==> config.mk <==
export PLATFORM = ihp-sg13g2
export DESIGN_NAME = neureka_pe_weight_accumulator
export DESIGN_NICKNAME = d
export VERILOG_FILES = /design/src/rtl/neureka_pe_weight_accumulator.sv
export SDC_FILE = /design/constraint.sdc
export NUM_CORES = 1
export LEC_CHECK = 0
export BUFFER_PORTS_ARGS = -buffer_cell sg13g2_buf_4
export CORE_MARGIN = 25
export CORE_UTILIZATION = 55
export CTS_CLUSTER_DIAMETER = 30
export DETAILED_ROUTE_END_ITERATION = 8
export MAX_ROUTING_LAYER = Metal4
export PLACE_DENSITY = 0.76
export SLEW_MARGIN = 20
export SYNTH_ARGS = -nofsm -noshare
export SYNTH_HDL_FRONTEND = slang
export SYNTH_SLANG_ARGS = --single-unit
==> constraint.sdc <==
create_clock -name clk_i -period 9.19 [get_ports clk_i]
set_input_delay 1.838 -clock clk_i [delete_from_list [all_inputs] [get_ports clk_i]]
set_output_delay 1.838 -clock clk_i [all_outputs]
set_load 0.02 [all_outputs]
==> src/rtl/neureka_pe_weight_accumulator.sv <==
// Shift-accumulates QW signed bit-plane partial results from the binconv PE into one
// full-precision result, negating the MSB plane for signed weights, on a registered valid/ready output.
module neureka_pe_weight_accumulator #(
  parameter int unsigned PRES_W = 22,
  parameter int unsigned QW_MAX = 8,
  parameter int unsigned ACC_W  = PRES_W + QW_MAX + 1,
  parameter int unsigned IDX_W  = (QW_MAX > 1) ? $clog2(QW_MAX) : 1
) (
  input  logic              clk_i,
  input  logic              rst_ni,
  input  logic              clear_i,
  input  logic              enable_i,
  input  logic [3:0]        ctrl_qw_i,
  input  logic              ctrl_signed_i,
  input  logic              pres_valid_i,
  output logic              pres_ready_o,
  input  logic [PRES_W-1:0] pres_data_i,
  output logic              sum_valid_o,
  input  logic              sum_ready_i,
  output logic [ACC_W-1:0]  sum_data_o,
  output logic [IDX_W-1:0]  bit_idx_o
);

  localparam logic [3:0] QW_MAX_L = 4'(QW_MAX);
  localparam logic [0:0] ST_ACCUM = 1'b0;
  localparam logic [0:0] ST_FULL  = 1'b1;

  logic [ACC_W-1:0] r_acc;
  logic [IDX_W-1:0] r_bit_cnt;
  logic [3:0]       r_qw;
  logic             r_signed;
  logic [0:0]       r_state;
  logic [ACC_W-1:0] r_sum_data;

  logic             w_first;
  logic [3:0]       w_qw_sat;
  logic [3:0]       w_qw_eff;
  logic             w_signed_eff;
  logic             w_last;
  logic             w_accept;
  logic             w_drain;
  logic [ACC_W-1:0] w_pres_ext;
  logic [ACC_W-1:0] w_term;
  logic [ACC_W-1:0] w_sum;

  function automatic logic [3:0] sat_qw(input logic [3:0] q);
    if (q == 4'd0)     return 4'd1;
    if (q > QW_MAX_L)  return QW_MAX_L;
    return q;
  endfunction

  // The first beat of a group decides its own length and sign from the live control inputs.
  assign w_first      = (r_bit_cnt == '0);
  assign w_qw_sat     = sat_qw(ctrl_qw_i);
  assign w_qw_eff     = w_first ? w_qw_sat : r_qw;
  assign w_signed_eff = w_first ? ctrl_signed_i : r_signed;
  assign w_last       = (4'(r_bit_cnt) == (w_qw_eff - 4'd1));

  assign sum_valid_o  = (r_state == ST_FULL);
  assign pres_ready_o = ~clear_i & (~w_last | ~sum_valid_o | sum_ready_i);
  assign w_accept     = pres_valid_i & pres_ready_o;
  assign w_drain      = sum_valid_o & sum_ready_i;

  assign w_pres_ext = {{(ACC_W-PRES_W){pres_data_i[PRES_W-1]}}, pres_data_i};
  assign w_term     = enable_i ? (w_pres_ext << r_bit_cnt) : '0;
  assign w_sum      = (w_signed_eff & w_last) ? (r_acc - w_term) : (r_acc + w_term);

  assign sum_data_o = r_sum_data;
  assign bit_idx_o  = r_bit_cnt;

  always_ff @(posedge clk_i or negedge rst_ni) begin
    if (!rst_ni) begin
      r_acc      <= '0;
      r_bit_cnt  <= '0;
      r_qw       <= 4'd1;
      r_signed   <= 1'b0;
      r_state    <= ST_ACCUM;
      r_sum_data <= '0;
    end else if (clear_i) begin
      r_acc      <= '0;
      r_bit_cnt  <= '0;
      r_qw       <= 4'd1;
      r_signed   <= 1'b0;
      r_state    <= ST_ACCUM;
      r_sum_data <= '0;
    end else begin
      // NOTE: non-blocking updates let the later load override the drain, so drain+load keeps FULL.
      if (w_drain) r_state <= ST_ACCUM;
      if (w_accept) begin
        if (w_first) begin
          r_qw     <= w_qw_sat;
          r_signed <= ctrl_signed_i;
        end
        if (w_last) begin
          r_sum_data <= w_sum;
          r_state    <= ST_FULL;
          r_acc      <= '0;
          r_bit_cnt  <= '0;
        end else begin
          r_acc     <= w_sum;
          r_bit_cnt <= r_bit_cnt + IDX_W'(1);
        end
      end
    end
  end

endmodule

After elaboration in Yosys (flattened, before gate mapping)
Cells that the tools add are included.
Storage, ports and cells
  bits in registers: 71
  bits in read-only memories: 0
  memories kept: 0
  latch bits: 0
  word-level logic and storage cells: 55
  bits in writable memories: 0
  input port bits: 33
  output and inout bits: 36
Operators by class
  div/mod/pow operators: 0
  bitwise logic cells: 9
  reduce and logical (&&, ||, !) cells: 5
  magnitude comparators: 1
  multipliers: 0
  multiplexer cells: 28
  shifts and indexed selects: 1
  equality and inequality tests: 1
  add/subtract/negate cells: 4
Operators with widths (number)
  $mux W31: 8
  $add A31 B31 Y31: 1
  $shl A31 B3 Y31: 1
  $sub A31 B31 Y31: 1
  $mux W4: 7
  $mux W1: 10
  $mux W3: 3
  $and A1 B1 Y1: 4
  $eq A3 B4 Y1: 1
  $gt A4 B4 Y1 const B: 1
  $logic_not A4 Y1: 1
  $reduce_bool A2 Y1: 2
  $sub A4 B1 Y4 const B: 1
  $add A3 B1 Y3 const B: 1
  $logic_not A3 Y1: 1
  $not A1 Y1: 3
  $or A1 B1 Y1: 2
  $reduce_and A2 Y1: 1

Depth between registers and ports, before layout
Gate-level depths: netlist of the first run.
  depth in word-level cells: 15
  depth in mapped cells: 25
  gate-level depth less buffers: 18

Worst setup path after synthesis of the first run
No wires, ideal clock.
  path type: in2out
  start: input ctrl_qw_i[3]
  end: output pres_ready_o
  path buffers: 4
  required time: 7352 ps
  stages on the path: 10
  slack: 4300 ps
  data arrival time: 3052 ps
  path through: buf_1 -> nor2b_1 -> mux2_1 -> o21ai_1 -> mux2_1 -> buf_4 -> buf_2 -> buf_1 -> nor2b_1 -> a21oi_1
Between the ends
  longest elaborated chain between the ends: 12
  elaborated cells between the ends (all ways): 15
  those cells by class: add/sub (1); order compare (1); eq/ne (1); mux (7); bitwise (4); reduce/logical (1)
RTL lines
  from (decl): line 13  | input logic [3:0] ctrl_qw_i,
  $gt A4 B4 Y1: line 48  | if (q > QW_MAX_L) return QW_MAX_L;
  $mux W1 (2 in a row): line 48
  $mux W4: line 49  | return q;
  $mux W4 (*): line 48
  $mux W4 (*)
  $sub A4 B1 Y4 (*): line 57  | assign w_last = (4'(r_bit_cnt) == (w_qw_eff - 4'd1));
  $eq A3 B4 Y1 (*): line 57
  $not A1 Y1 (*): line 60  | assign pres_ready_o = ~clear_i & (~w_last | ~sum_valid_o | sum_ready_i);
  $or A1 B1 Y1 (*) (2 in a row): line 60
  $and A1 B1 Y1 (*): line 60
  to (decl): line 16  | output logic pres_ready_o,
Every way passes the cells marked *; elsewhere a longest branch is shown, timed or not. The select of a mux whose other input is x is not followed.

Final worst setup path of the first run
  start: input pres_data_i[0]
  end: register r_acc[30]
Between the ends
  longest elaborated chain between the ends: 7
  elaborated cells between the ends (all ways): 8
  those cells by class: add/sub (2); shift (1); mux (5)
RTL lines
  from (decl): line 17  | input logic [PRES_W-1:0] pres_data_i,
  $shl A31 B3 Y31 (*): line 65  | assign w_term = enable_i ? (w_pres_ext << r_bit_cnt) : '0;
  $mux W31 (*): line 65
  $add A31 B31 Y31 / $sub A31 B31 Y31 (equally long branches): line 66  | assign w_sum = (w_signed_eff & w_last) ? (r_acc - w_term) : (r_acc + w_term);
  $mux W31 (*): line 66
  $mux W31 (*): line 94  | if (w_last) begin
  $mux W31 (*): line 89  | if (w_accept) begin
  $mux W31 (*): line 79  | end else if (clear_i) begin
  to (signal assigned): line 100  | r_acc <= w_sum;
  to (decl): line 28  | logic [ACC_W-1:0] r_acc;
Marks and branches as above.
A chain may end at the register's enable or synchronous reset.

==> results of run 1 <==
## cell families (layout without fill, tap and decap cells)
kind of cell	after synthesis	count (layout)	share of synthesized area, %
flops	71	71	26.1
xor+xnor	88	88	9.60
mux	67	67	12.4
buf+inv	132	221	8.28
compound gates	221	221	17.1
simple gates	397	397	26.5
## cells in the mapped netlist (2+ instances only)
cell        n
nor4_1      6
buf_8       7
or3_1       3
nor2_2      2
dfrbpq_1   71
nand2_1   110
and3_1     10
and4_1      8
nor3_1     24
nand2b_1   22
buf_4       8
a21o_1     25
inv_1      46
nor3_2      5
mux4_1     22
xor2_1     24
buf_1      60
nor4_2      3
nand4_1    17
xnor2_1    64
nand3_1    33
and2_1     31
a221oi_1   19
a22oi_1    39
buf_2       9
a21oi_1    54
mux2_1     45
or4_1       3
or2_1      17
o21ai_1    83
nor2_1     74
nand3b_1    5
nor2b_1    22
## worst reg2reg max path, stage delays in order (launching register included)
cell and delay (ns):
dfrbpq_1 0.22, buf_1 0.19, buf_1 0.22, buf_1 0.27
mux4_1 0.32, a22oi_1 0.26, and2_1 0.20, and3_1 0.14
nand4_1 0.29, nor3_2 0.25, a21oi_2 0.12, xnor2_1 0.20
or2_1 0.17, or4_1 0.22, a221oi_1 0.17, nor3_1 0.11
nor4_2 0.27, buf_1 0.22, a21o_1 0.11, nand4_1 0.17
mux2_1 0.16, a21o_1 0.10
## registers in the layout, summed over array words and instances, names as in the netlist
signal,count
bit_idx_o,3
r_acc,31
r_qw,4
r_signed,1
sum_data_o,31
sum_valid_o,1
## power groups by stage
stage / Clock [mW] / Sequential (mW) / Combinational (mW)
after floorplan: 0 / 0.619 / 0.482
after global placement: 0 / 0.619 / 0.646
after detailed placement: 0 / 0.620 / 0.654
after CTS: 0.384 / 0.617 / 0.657
after global routing: 0.400 / 0.626 / 0.726
final: 0.377 / 0.615 / 0.658
## layer usage
layer	global-route usage (%)	wire length, um	vias up	share of wire [%]
Metal1	-	-	3658	-
Metal2	21.2	13900	3300	50
Metal3	14.9	13000	182	47
Metal4	0	1000	0	3.6
Metal5	-	0	-	0
## worst min path at each step
stage                         startpoint             end  slack, ns  cells after the start
after floorplan                r_acc[19]       r_acc[19]       0.27                      2
after global placement    sum_data_o[15]  sum_data_o[15]       0.28                      2
after detailed placement  sum_data_o[26]  sum_data_o[26]       0.28                      2
after CTS                 sum_data_o[18]  sum_data_o[18]       0.29                      2
after global routing      sum_data_o[25]  sum_data_o[25]       0.30                      2
final                     sum_data_o[12]  sum_data_o[12]       0.29                      2
## final cells by class
| cell class | count | area (um2) | share of cell area (%) |
|---|---|---|---|
| inverters | 47 | 258 | 1.74 |
| clock inverters | 9 | 49.0 | 0.330 |
| flip-flops and latches | 71 | 3480 | 23.5 |
| clock buffers | 17 | 749 | 5.05 |
| multi-input cells | 773 | 8730 | 58.9 |
| repair buffers | 148 | 1570 | 10.6 |
## cell usage in the layout (no fill, tap or decap), drive strengths merged, types with 33 or more instances in the layout
master and instances:
nand3 33, a22oi 39, a21oi 55, o21ai 83, inv 56, xnor2 64, nor2 76, nand2 110
buf 165, dfrbpq 71, mux2 45
## stage by stage
step / instances / power (mW) / utilization [%] / worst slack (ns)
3_3_place_gp: 1039 / 1.26 / 59.9 / 3.69
2_1_floorplan: 976 / 1.10 / - / 4.30
4_1_cts: 1065 / 1.66 / 63.3 / 3.85
6_report: 1065 / 1.65 / 63.3 / 3.76
5_1_grt: 1065 / 1.75 / 63.3 / 3.54
3_5_place_dp: 1039 / 1.27 / 59.9 / 3.52
==> key figures, run 1 <==
Clock tree
  • Inserted Clock Buffers: 17
  • CTS tree: built
  • CTS Hold Buffers Added: 0
  • Root Buffer: buf_8
  • Longest Clk Path Bufs: 2
  • H-tree depth: 4
  • Post-CTS sizing: 0
  • Post-CTS Setup Bufs: 0
  • Skew-Pair Late Insertion Delay: approximately 0.31 ns
  • Clock slew at the register clock pins of the worst setup and hold paths: 0.03 ns
  • Clk sink count: a little over 70

STA
  • Pins over their fanout limit: 1
  • RSZ-0062 raised after global routing: no
  • TNS Setup: 0 ns
  • Final Critical Period: 5.43 ns
  • Final setup viols: 0
  • Hold Slack: 0.285 ns
  • Clk_skew: 0.0250 ns
  • F_max: 184 MHz
  • Worst-margin pin slew: 0.499 ns
  • Tcrit/Tclk final: 59.0%
  • Hold Vio Cnt, Final: 0
  • Fin. max-slew vios: 0
  • Max_slew headroom: 80.1%

Power
  • Sequential share of power: 37.3%
  • Switching Fraction: between 30 and 40%
  • NetSw: 0.533 mW
  • Clock Power Share: 22.8%
  • Combinational group share of total power: 39.9%
  • PwrDens: 111 nW/um2
  • Leak Pwr: between 600 and 700 nW
  • P_int: 1.12 mW
  • Worst VDD drop: 2.22 mV

Setup path
  • Worst setup path class: input port to flop
  • RR Endpoint: r_acc[30]
  • R2r worst-path depth: 21
  • CP Capture Type: flop
  • R2r setup slk: 4.69 ns
  • CP arrival: 5.62 ns
  • Critical Path, Cell by Cell: buf_4 -> buf_1 -> nor2b_1 -> mux4_1 -> a221oi_1 -> and4_1 -> buf_1 -> nand4_1 -> nor3_2 -> a21oi_2 -> xnor2_1 -> or2_1 -> or4_1 -> a221oi_1 -> nor3_1 -> nor4_2 -> buf_1 -> a21o_1 -> nand4_1 -> mux2_1 -> a21o_1
  • Biggest cell delay along the critical path: ~0.30 ns
  • Bufs and invs on worst path: 4
  • CP dominant cell by count: buf_1
  • Worst-path fanout max: 8
  • Data required time of the worst path: 9.38 ns
  • Critical Path End: r_acc[30]
  • CP Depth: 21
  • Startpoint Class: input port
  • CP max-delay cell: nand4_1
  • Worst Setup SP: pres_data_i[0]
  • Family with the most delay on the worst path: simple AND/OR/NAND/NOR gates
  • Worst R2R Start: bit_idx_o[0]

Status
  • Failing checks: fanout limit
  • Status: finished, violations left

Logic synthesis
  • Warnings, synthesis: 1
  • Sequential area share after synthesis: 26.1%
  • Netlist area before placement: between 10,000 and 15,000 um2
  • Netlist cell types: 38
  • Main area contributors after synthesis: dfrbpq_1, xnor2_1, mux4_1, mux2_1, nand2_1
  • Post-synth top flop: dfrbpq_1
  • Post-Syn Instances: between 900 and 1,000
  • Syn Area/Cell: ~14 um2
  • Post-Syn Nets: between 1,000 and 1,500
  • Seq cells post-synth: 71
  • Synth top area share: 26.1%
  • Biggest area consumer among synthesized cells: dfrbpq_1

Placed design
  • PortBufs: between 60 and 70
  • Area of placed instances: 14,000 um2
  • RePlAce Congestion: between 0.6 and 0.7
  • Hpwl dp: roughly 23,000 um

Drt
  • Final WL: around 28,000 um
  • Routed Antenna Nets: 0
  • DRC: 0
  • WL per Instance: about 26 um
  • Violation count after the first detailed-route iteration: between 400 and 500
  • Via-to-Cell Ratio: 6.70
  • DR pass1 iterations: 4
  • Via count: 7,140

Floorplan
  • Rows: 40
  • Core region area: around 23,000 um2
  • Die area: 42,200 um2
  • Die Wd: 206 um
  • Die H: 206 um
  • Initial Utilization: between 50 and 60%
  • IO Pins: 69
  • Tap cells: 0

Min path
  • HP Class: flop to flop

GRT
  • Number of global-route vias before repair: 7,104
  • First-pass GRT wire length: 44,600 um
  • GR Overflow Total: 0
  • GRT Total Usage: about an eighth
  • Initial antenna violation count: 0
  • Largest net degree at the start of global routing: 17

Cells and area
  • Filler Cells Inserted: 1,279
  • Synthesis-to-finish area growth: 11.4%
  • Layout cell share with drive strength beyond 1: 9.30%
  • # diodes: 0
  • Final instance area: 14,800 um2
  • Final net count: 1,091

Run
  • Maxcap violations: 0
Power figures use the tool's default switching activity.
==> inputs of run 2 (changes only) <==
--- a/config.mk
+++ b/config.mk
@@ -5,13 +5,14 @@
 export SDC_FILE = /design/constraint.sdc
 export NUM_CORES = 1
 export LEC_CHECK = 0
+export ABC_AREA = 1
 export BUFFER_PORTS_ARGS = -buffer_cell sg13g2_buf_4
 export CORE_MARGIN = 25
 export CORE_UTILIZATION = 55
 export CTS_CLUSTER_DIAMETER = 30
 export DETAILED_ROUTE_END_ITERATION = 8
 export MAX_ROUTING_LAYER = Metal4
-export PLACE_DENSITY = 0.76
+export PLACE_DENSITY = 0.78
 export SLEW_MARGIN = 20
 export SYNTH_ARGS = -nofsm -noshare
 export SYNTH_HDL_FRONTEND = slang
==> constraint.sdc (replaced) <==
create_clock -name clk_i -period 5.65 [get_ports clk_i]
set_input_delay 1.13 -clock clk_i [delete_from_list [all_inputs] [get_ports clk_i]]
set_output_delay 1.13 -clock clk_i [all_outputs]
set_load 0.02 [all_outputs]
==> key figures, run 2 <==
Floorplan
  • Core region area: 18,900 um2 (-19%)
  • Tap cells: 0 (unchanged)
  • Die area: 36,000 um2 (-15%)
  • IO Pins: 69 (unchanged)
  • Initial Utilization: 56.8% (about the same)
  • Die H: 190 um (-7.8%)
  • Rows: 36 (-10%)
  • Die Wd: 190 um (-7.8%)

STA
  • F_max: 226 MHz
  • Worst-margin pin slew: 0.379 ns (-0.121 ns)
  • Setup WS post-layout: 1.23 ns (-2.54 ns)
  • Hold Slack: 0.288 ns (+0.00245 ns)
  • RSZ-0062 raised after global routing: no
  • TNS Setup: 0 ns (unchanged)
  • Clk_skew: 0.0204 ns (-0.00463 ns)
  • Final Critical Period: 4.42 ns
  • Final setup viols: 0 (unchanged)
  • Hold Vio Cnt, Final: 0 (unchanged)
  • Max_slew headroom: 84.9% (+4.8 points)
  • Pins over their fanout limit: 1 (unchanged)
  • Fin. max-slew vios: 0 (unchanged)
  • Tcrit/Tclk final: 78.3%

Logic synthesis
  • Main area contributors after synthesis: dfrbpq_1, nand2_1, nor2_1, o21ai_1, a21oi_1
  • Post-synth top cells: nand2_1, nor2_1, inv_1
  • Synth top area share: 32.4% (+6.3 points)
  • Biggest area consumer among synthesized cells: dfrbpq_1
  • Sequential area share after synthesis: 32.4% (+6.3 points)
  • Syn Area/Cell: 12.0 um2 (-12%)
  • Post-Syn Nets: 930 (-7.8%)
  • Most frequent cell after synthesis: nand2_1
  • Post-synth top flop: dfrbpq_1
  • Netlist cell types: 34 (-11%)
  • Netlist area before placement: 10,700 um2 (-19%)
  • Seq cells post-synth: 71 (unchanged)
  • Warnings, synthesis: 1 (unchanged)
  • Post-Syn Instances: 897 (-8.1%)

Min path
  • HP Class: flop to flop
  • Hold-critical path depth: 2 (unchanged)

Setup path
  • CP arrival: 4.59 ns (-1.03 ns)
  • CP dominant cell by count: nand2_1
  • Worst-path fanout max: 7 (-1)
  • Biggest cell delay along the critical path: 0.22 ns (-0.08 ns)
  • Family with the most delay on the worst path: simple AND/OR/NAND/NOR gates
  • Bufs and invs on worst path: 4 (unchanged)
  • R2r worst-path depth: 36 (+71%)
  • CP Capture Type: flop
  • CP max-delay cell: nand3_1
  • Startpoint Class: input port
  • CP Depth: 44 (+110%)
  • Worst setup path class: input port to flop
  • Data required time of the worst path: 5.81 ns (-3.57 ns)

Clock tree
  • Inserted Clock Buffers: 17 (unchanged)
  • Clk sink count: 71 (unchanged)
  • Skew-Pair Late Insertion Delay: 0.30 ns (about the same)
  • CTS tree: built
  • CTS Hold Buffers Added: 0 (unchanged)
  • Root Buffer: buf_8
  • Post-CTS sizing: 0 (unchanged)
  • Clock slew at the register clock pins of the worst setup and hold paths: 0.03 ns (about the same)
  • H-tree depth: 4 (unchanged)
  • Longest Clk Path Bufs: 2 (unchanged)
  • Post-CTS Setup Bufs: 0 (unchanged)

Drt
  • Via count: 5,681 (-20%)
  • DRC: 0 (unchanged)
  • WL per Instance: 20.6 um (-21%)
  • Violation count after the first detailed-route iteration: 396 (-11%)
  • Routed Antenna Nets: 0 (unchanged)
  • DR pass1 iterations: 5 (+1)
  • Final WL: 20,800 um (-25%)
  • Via-to-Cell Ratio: 5.62 (-16%)

Power
  • Switching Fraction: 37.7% (+5.4 points)
  • P_int: 2.03 mW (+82%)
  • Combinational group share of total power: 49.2% (+9.3 points)
  • Leak Pwr: 473 nW (-24%)
  • PwrDens: 263 nW/um2 (+140%)
  • Clock Power Share: 18.8% (-4.0 points)
  • NetSw: 1.23 mW (+130%)
  • Sequential share of power: 31.9% (-5.4 points)
  • Worst VDD drop: 11.1 mV (+400%)

Run
  • Maxcap violations: 0 (unchanged)

Cells and area
  • Layout cell share with drive strength beyond 1: 14.0% (+4.7 points)
  • Final net count: 1,037 (-4.9%)
  • Filler Cells Inserted: 1,040 (-19%)
  • Post-Layout Cell Count: 1,011 (-5.1%)
  • Most frequent cells in the layout: nand2_1, nor2_1, inv_1
  • Synthesis-to-finish area growth: 15.7%
  • Commonest non-fill, non-tap cell in the layout: nand2_1
  • Multi-input logic area: 6090 um2 (-30%)
  • Fin util: 65.7% (+2.5 points)
  • FF+latch area: 3480 um2 (unchanged)
  • # diodes: 0 (unchanged)

GRT
  • GR Overflow Total: 0 (unchanged)
  • First-pass GRT wire length: 34,100 um (-24%)
  • Largest net degree at the start of global routing: 17 (unchanged)
  • Initial antenna violation count: 0 (unchanged)
  • GRT Total Usage: 11.1% (-1.2 points)
  • Number of global-route vias before repair: 5,564 (-22%)

Status
  • Failing checks: fanout limit
  • Status: finished, violations left

Placed design
  • Placed cells: 985 (-5.2%)
  • RePlAce Congestion: 0.598 (-7.8%)
  • Hpwl dp: 16,900 um (-25%)
  • PortBufs: 68 (unchanged)
  • Dpl ws: 0.944 ns (-2.58 ns)
-- run 2: cell count changes in the layout (fill, tap and decap cells not counted), moves of 34 or more --
cell	previous run	this run
mux2_1	45	10
inv_1	55	106
nand2_1	110	175
xnor2_1	64	30
a22oi_1	39	0
nor2_1	74	141
-- run 2: kinds of logic (layout without fill, tap and decap cells) --
family          Yosys count  count (layout)  share of synthesized area, %
simple gates            466             466                          35.5
mux                      10              10                          1.69
compound gates          172             172                          14.8
xor+xnor                 36              36                          4.87
flops                    71              71                          32.4
buf+inv                 142             256                          10.7
-- run 2: routing by layer --
| metal | track usage (%) | routed length, um | up-vias | part of all wire, % |
|---|---|---|---|---|
| Metal5 | - | 0 | - | 0 |
| Metal4 | 0.0370 | 632 | 0 | 3.0 |
| Metal3 | 10.9 | 7800 | 120 | 37 |
| Metal2 | 22.2 | 12400 | 2453 | 59 |
| Metal1 | - | - | 3108 | - |
-- run 2: power by group through the flow --
stage	registers [mW]	clock network, mW	logic [mW]
after floorplan	1.09	0	1.18
after global placement	1.05	0	1.57
after detailed placement	1.05	0	1.59
after CTS	1.04	0.621	1.61
after global routing	1.06	0.644	1.81
final	1.04	0.614	1.61
-- run 2: final timing paths --
path                               from              to  slack (ns)
setup / recovery           ctrl_qw_i[2]  sum_data_o[28]        1.23
hold / removal                 r_acc[5]        r_acc[5]        0.29
setup reg to reg           bit_idx_o[0]  sum_data_o[29]        1.63
hold reg to reg                r_acc[5]        r_acc[5]        0.29
max in group asynchronous        rst_ni  sum_data_o[13]        3.51
min in group asynchronous        rst_ni       r_acc[27]        1.04
-- run 2: worst min-delay path: cells and delay by family (launching register included) --
family          cells  cell delay [ns]
simple gates        1             0.04
flops               1             0.18
compound gates      1             0.04
-- run 2: layout make-up --
cell class / instances / share of cell area (%)
inverter: 108 / 5.29
clock buffer: 17 / 6.04
multi-input combinational: 684 / 49.1
timing repair buffer: 122 / 11.1
sequential: 71 / 28.0
clock inverter: 9 / 0.395
-- run 2: metrics by stage --
stage	total power, mW	cell area (um2)
after floorplan	2.27	10700
after global placement	2.62	11600
after detailed placement	2.64	11600
after CTS	3.28	12400
after global routing	3.51	12400
final	3.26	12400
==> inputs of run 3 (changes only) <==
==> constraint.sdc (replaced) <==
create_clock -name clk_i -period 4.5 [get_ports clk_i]
set_input_delay 0.9 -clock clk_i [delete_from_list [all_inputs] [get_ports clk_i]]
set_output_delay 0.9 -clock clk_i [all_outputs]
set_load 0.02 [all_outputs]
==> key figures, run 3 (synthesized netlist as in run 2, its figures left out) <==
Placed design
  • PortBufs: 68 (unchanged)
  • Area of placed instances: 11,600 um2 (+0.12%)
  • Dpl ws: 0.148 ns (-0.796 ns)
  • Hpwl dp: 17,100 um (+1.3%)
  • RePlAce Congestion: 0.599 (+0.20%)
  • Placed cells: 987 (+0.20%)

Cells and area
  • Most frequent cells in the layout: nand2_1, nor2_1, inv_1
  • Post-Layout Cell Count: 1,014 (+0.30%)
  • Filler Cells Inserted: 1,005 (-3.4%)
  • Final net count: 1,040 (+0.29%)
  • # diodes: 0 (unchanged)
  • Layout cell share with drive strength beyond 1: 14.2% (+0.16 points)
  • Synthesis-to-finish area growth: 16.0%
  • Fin util: 65.9% (+0.16 points)
  • Final instance area: 12,400 um2 (+0.25%)
  • Commonest non-fill, non-tap cell in the layout: nand2_1

Setup path
  • CP dominant cell by count: nand2_2
  • Family with the most delay on the worst path: simple AND/OR/NAND/NOR gates
  • Worst setup path class: input port to flop
  • Data required time of the worst path: 4.67 ns (-1.14 ns)
  • CP arrival: 4.19 ns (-0.40 ns)
  • Biggest cell delay along the critical path: 0.18 ns (-0.04 ns)
  • Bufs and invs on worst path: 4 (unchanged)
  • Startpoint Class: input port
  • CP Capture Type: flop
  • CP max-delay cell: nand3b_1
  • Worst-path fanout max: 8 (+1)

Floorplan
  • Die Wd: 190 um (unchanged)
  • Core region area: 18,900 um2 (unchanged)
  • Die area: 36,000 um2 (unchanged)
  • IO Pins: 69 (unchanged)
  • Initial Utilization: 56.8% (unchanged)
  • Rows: 36 (unchanged)
  • Tap cells: 0 (unchanged)
  • Die H: 190 um (unchanged)

STA
  • Fin. max-slew vios: 0 (unchanged)
  • Final Critical Period: 4.02 ns
  • Clk_skew: 0.0219 ns (+0.00149 ns)
  • Max_slew headroom: 79.7% (-5.2 points)
  • Hold Slack: 0.289 ns (+0.000851 ns)
  • Setup WS post-layout: 0.476 ns (-0.750 ns)
  • Hold Vio Cnt, Final: 0 (unchanged)
  • Tcrit/Tclk final: between 80 and 90%
  • TNS Setup: 0 ns (unchanged)
  • Worst-margin pin slew: 0.510 ns (+0.131 ns)
  • RSZ-0062 raised after global routing: no
  • F_max: between 200 and 250 MHz
  • Final setup viols: 0 (unchanged)
  • Pins over their fanout limit: 1 (unchanged)

Clock tree
  • Inserted Clock Buffers: 17 (unchanged)
  • Skew-Pair Late Insertion Delay: 0.30 ns (about the same)
  • Clk sink count: 71 (unchanged)
  • CTS Hold Buffers Added: 0 (unchanged)
  • H-tree depth: 4 (unchanged)
  • CTS tree: built
  • Longest Clk Path Bufs: 2 (unchanged)
  • Clock slew at the register clock pins of the worst setup and hold paths: 0.03 ns (about the same)
  • Root Buffer: buf_8

GRT
  • GRT Total Usage: 11.1% (+0.086 points)
  • Initial antenna violation count: 0 (unchanged)
  • Number of global-route vias before repair: 5,713 (+2.7%)
  • First-pass GRT wire length: 34,600 um (+1.4%)
  • GR Overflow Total: 0 (unchanged)
  • Largest net degree at the start of global routing: 17 (unchanged)

Drt
  • Final WL: 21,000 um (+0.99%)
  • WL per Instance: 20.7 um (+0.70%)
  • Via count: 5,713 (+0.56%)
  • DR pass1 iterations: 4 (-1)
  • Routed Antenna Nets: 0 (unchanged)
  • Via-to-Cell Ratio: 5.63 (+0.27%)
  • DRC: 0 (unchanged)
  • Violation count after the first detailed-route iteration: 340 (-14%)

Power
  • Total power: 4.10 mW (+26%)
  • P_int: 2.55 mW (+26%)
  • Sequential share of power: 31.9% (about the same)
  • Switching Fraction: 37.8% (+0.071 points)
  • Worst VDD drop: 13.2 mV (+19%)
  • NetSw: 1.55 mW (+26%)
  • Clock Power Share: 18.8% (about the same)
  • PwrDens: 330 nW/um2 (+26%)
  • Leak Pwr: 479 nW (+1.2%)
  • Combinational group share of total power: 49.3% (about the same)

Run
  • Maxcap violations: 0 (unchanged)

Min path
  • HP Class: flop to flop

Status
  • Failing checks: fanout limit
  • Status: finished, violations left
## run 3: changes by cell type in the layout (fill, tap and decap cells not counted), sizes merged
cell | previous run | this run
buf | 139 | 142
## run 3: worst paths after layout
check	slack, ns	endpoint	depth (start not counted)	from
worst max-delay path	0.48	sum_data_o[29]	38	enable_i
worst min-delay path	0.29	r_acc[27]	2	r_acc[27]
worst max register to register	0.61	sum_data_o[29]	36	bit_idx_o[0]
worst min register to register	0.29	r_acc[27]	2	r_acc[27]
max in group asynchronous	2.80	sum_data_o[11]	5	rst_ni
min in group asynchronous	0.80	sum_data_o[27]	1	rst_ni
## run 3: per-layer routing
layer / share of wire (%) / vias to the layer above / wire length, um / track usage [%]
Metal5: 0 / - / 0 / -
Metal1: - / 3116 / - / -
Metal4: 3.0 / 0 / 634 / 0
Metal3: 39 / 123 / 8280 / 11.6
Metal2: 58 / 2474 / 12100 / 21.8
## run 3: final cells by class
cell class              count  area (um2)  share of cell area [%]
multi-input cells         684        6090                    49.0
flip-flops and latches     71        3480                    28.0
repair buffers            125        1410                    11.3
clock buffers              17         749                    6.03
inverters                 108         657                    5.28
clock inverters             9        49.0                   0.394
## run 3: timing repair
action,CTS,global route
setup buffers,0,1
resized for setup,0,1
setup endpoints to repair,0,7
## run 3: power groups by stage
| stage | sequential [mW] | clock (mW) | combinational (mW) |
|---|---|---|---|
| 4_1_cts | 1.31 | 0.780 | 2.02 |
| 6_report | 1.31 | 0.771 | 2.02 |
| 3_3_place_gp | 1.31 | 0 | 1.97 |
| 3_5_place_dp | 1.32 | 0 | 2.00 |
| 2_1_floorplan | 1.36 | 0 | 1.48 |
| 5_1_grt | 1.33 | 0.806 | 2.28 |
## run 3: tightest hold or removal path, cell delays in order, from the launching register on
cell and delay (ns):
dfrbpq_1 0.17, nand2_1 0.04, o21ai_1 0.04
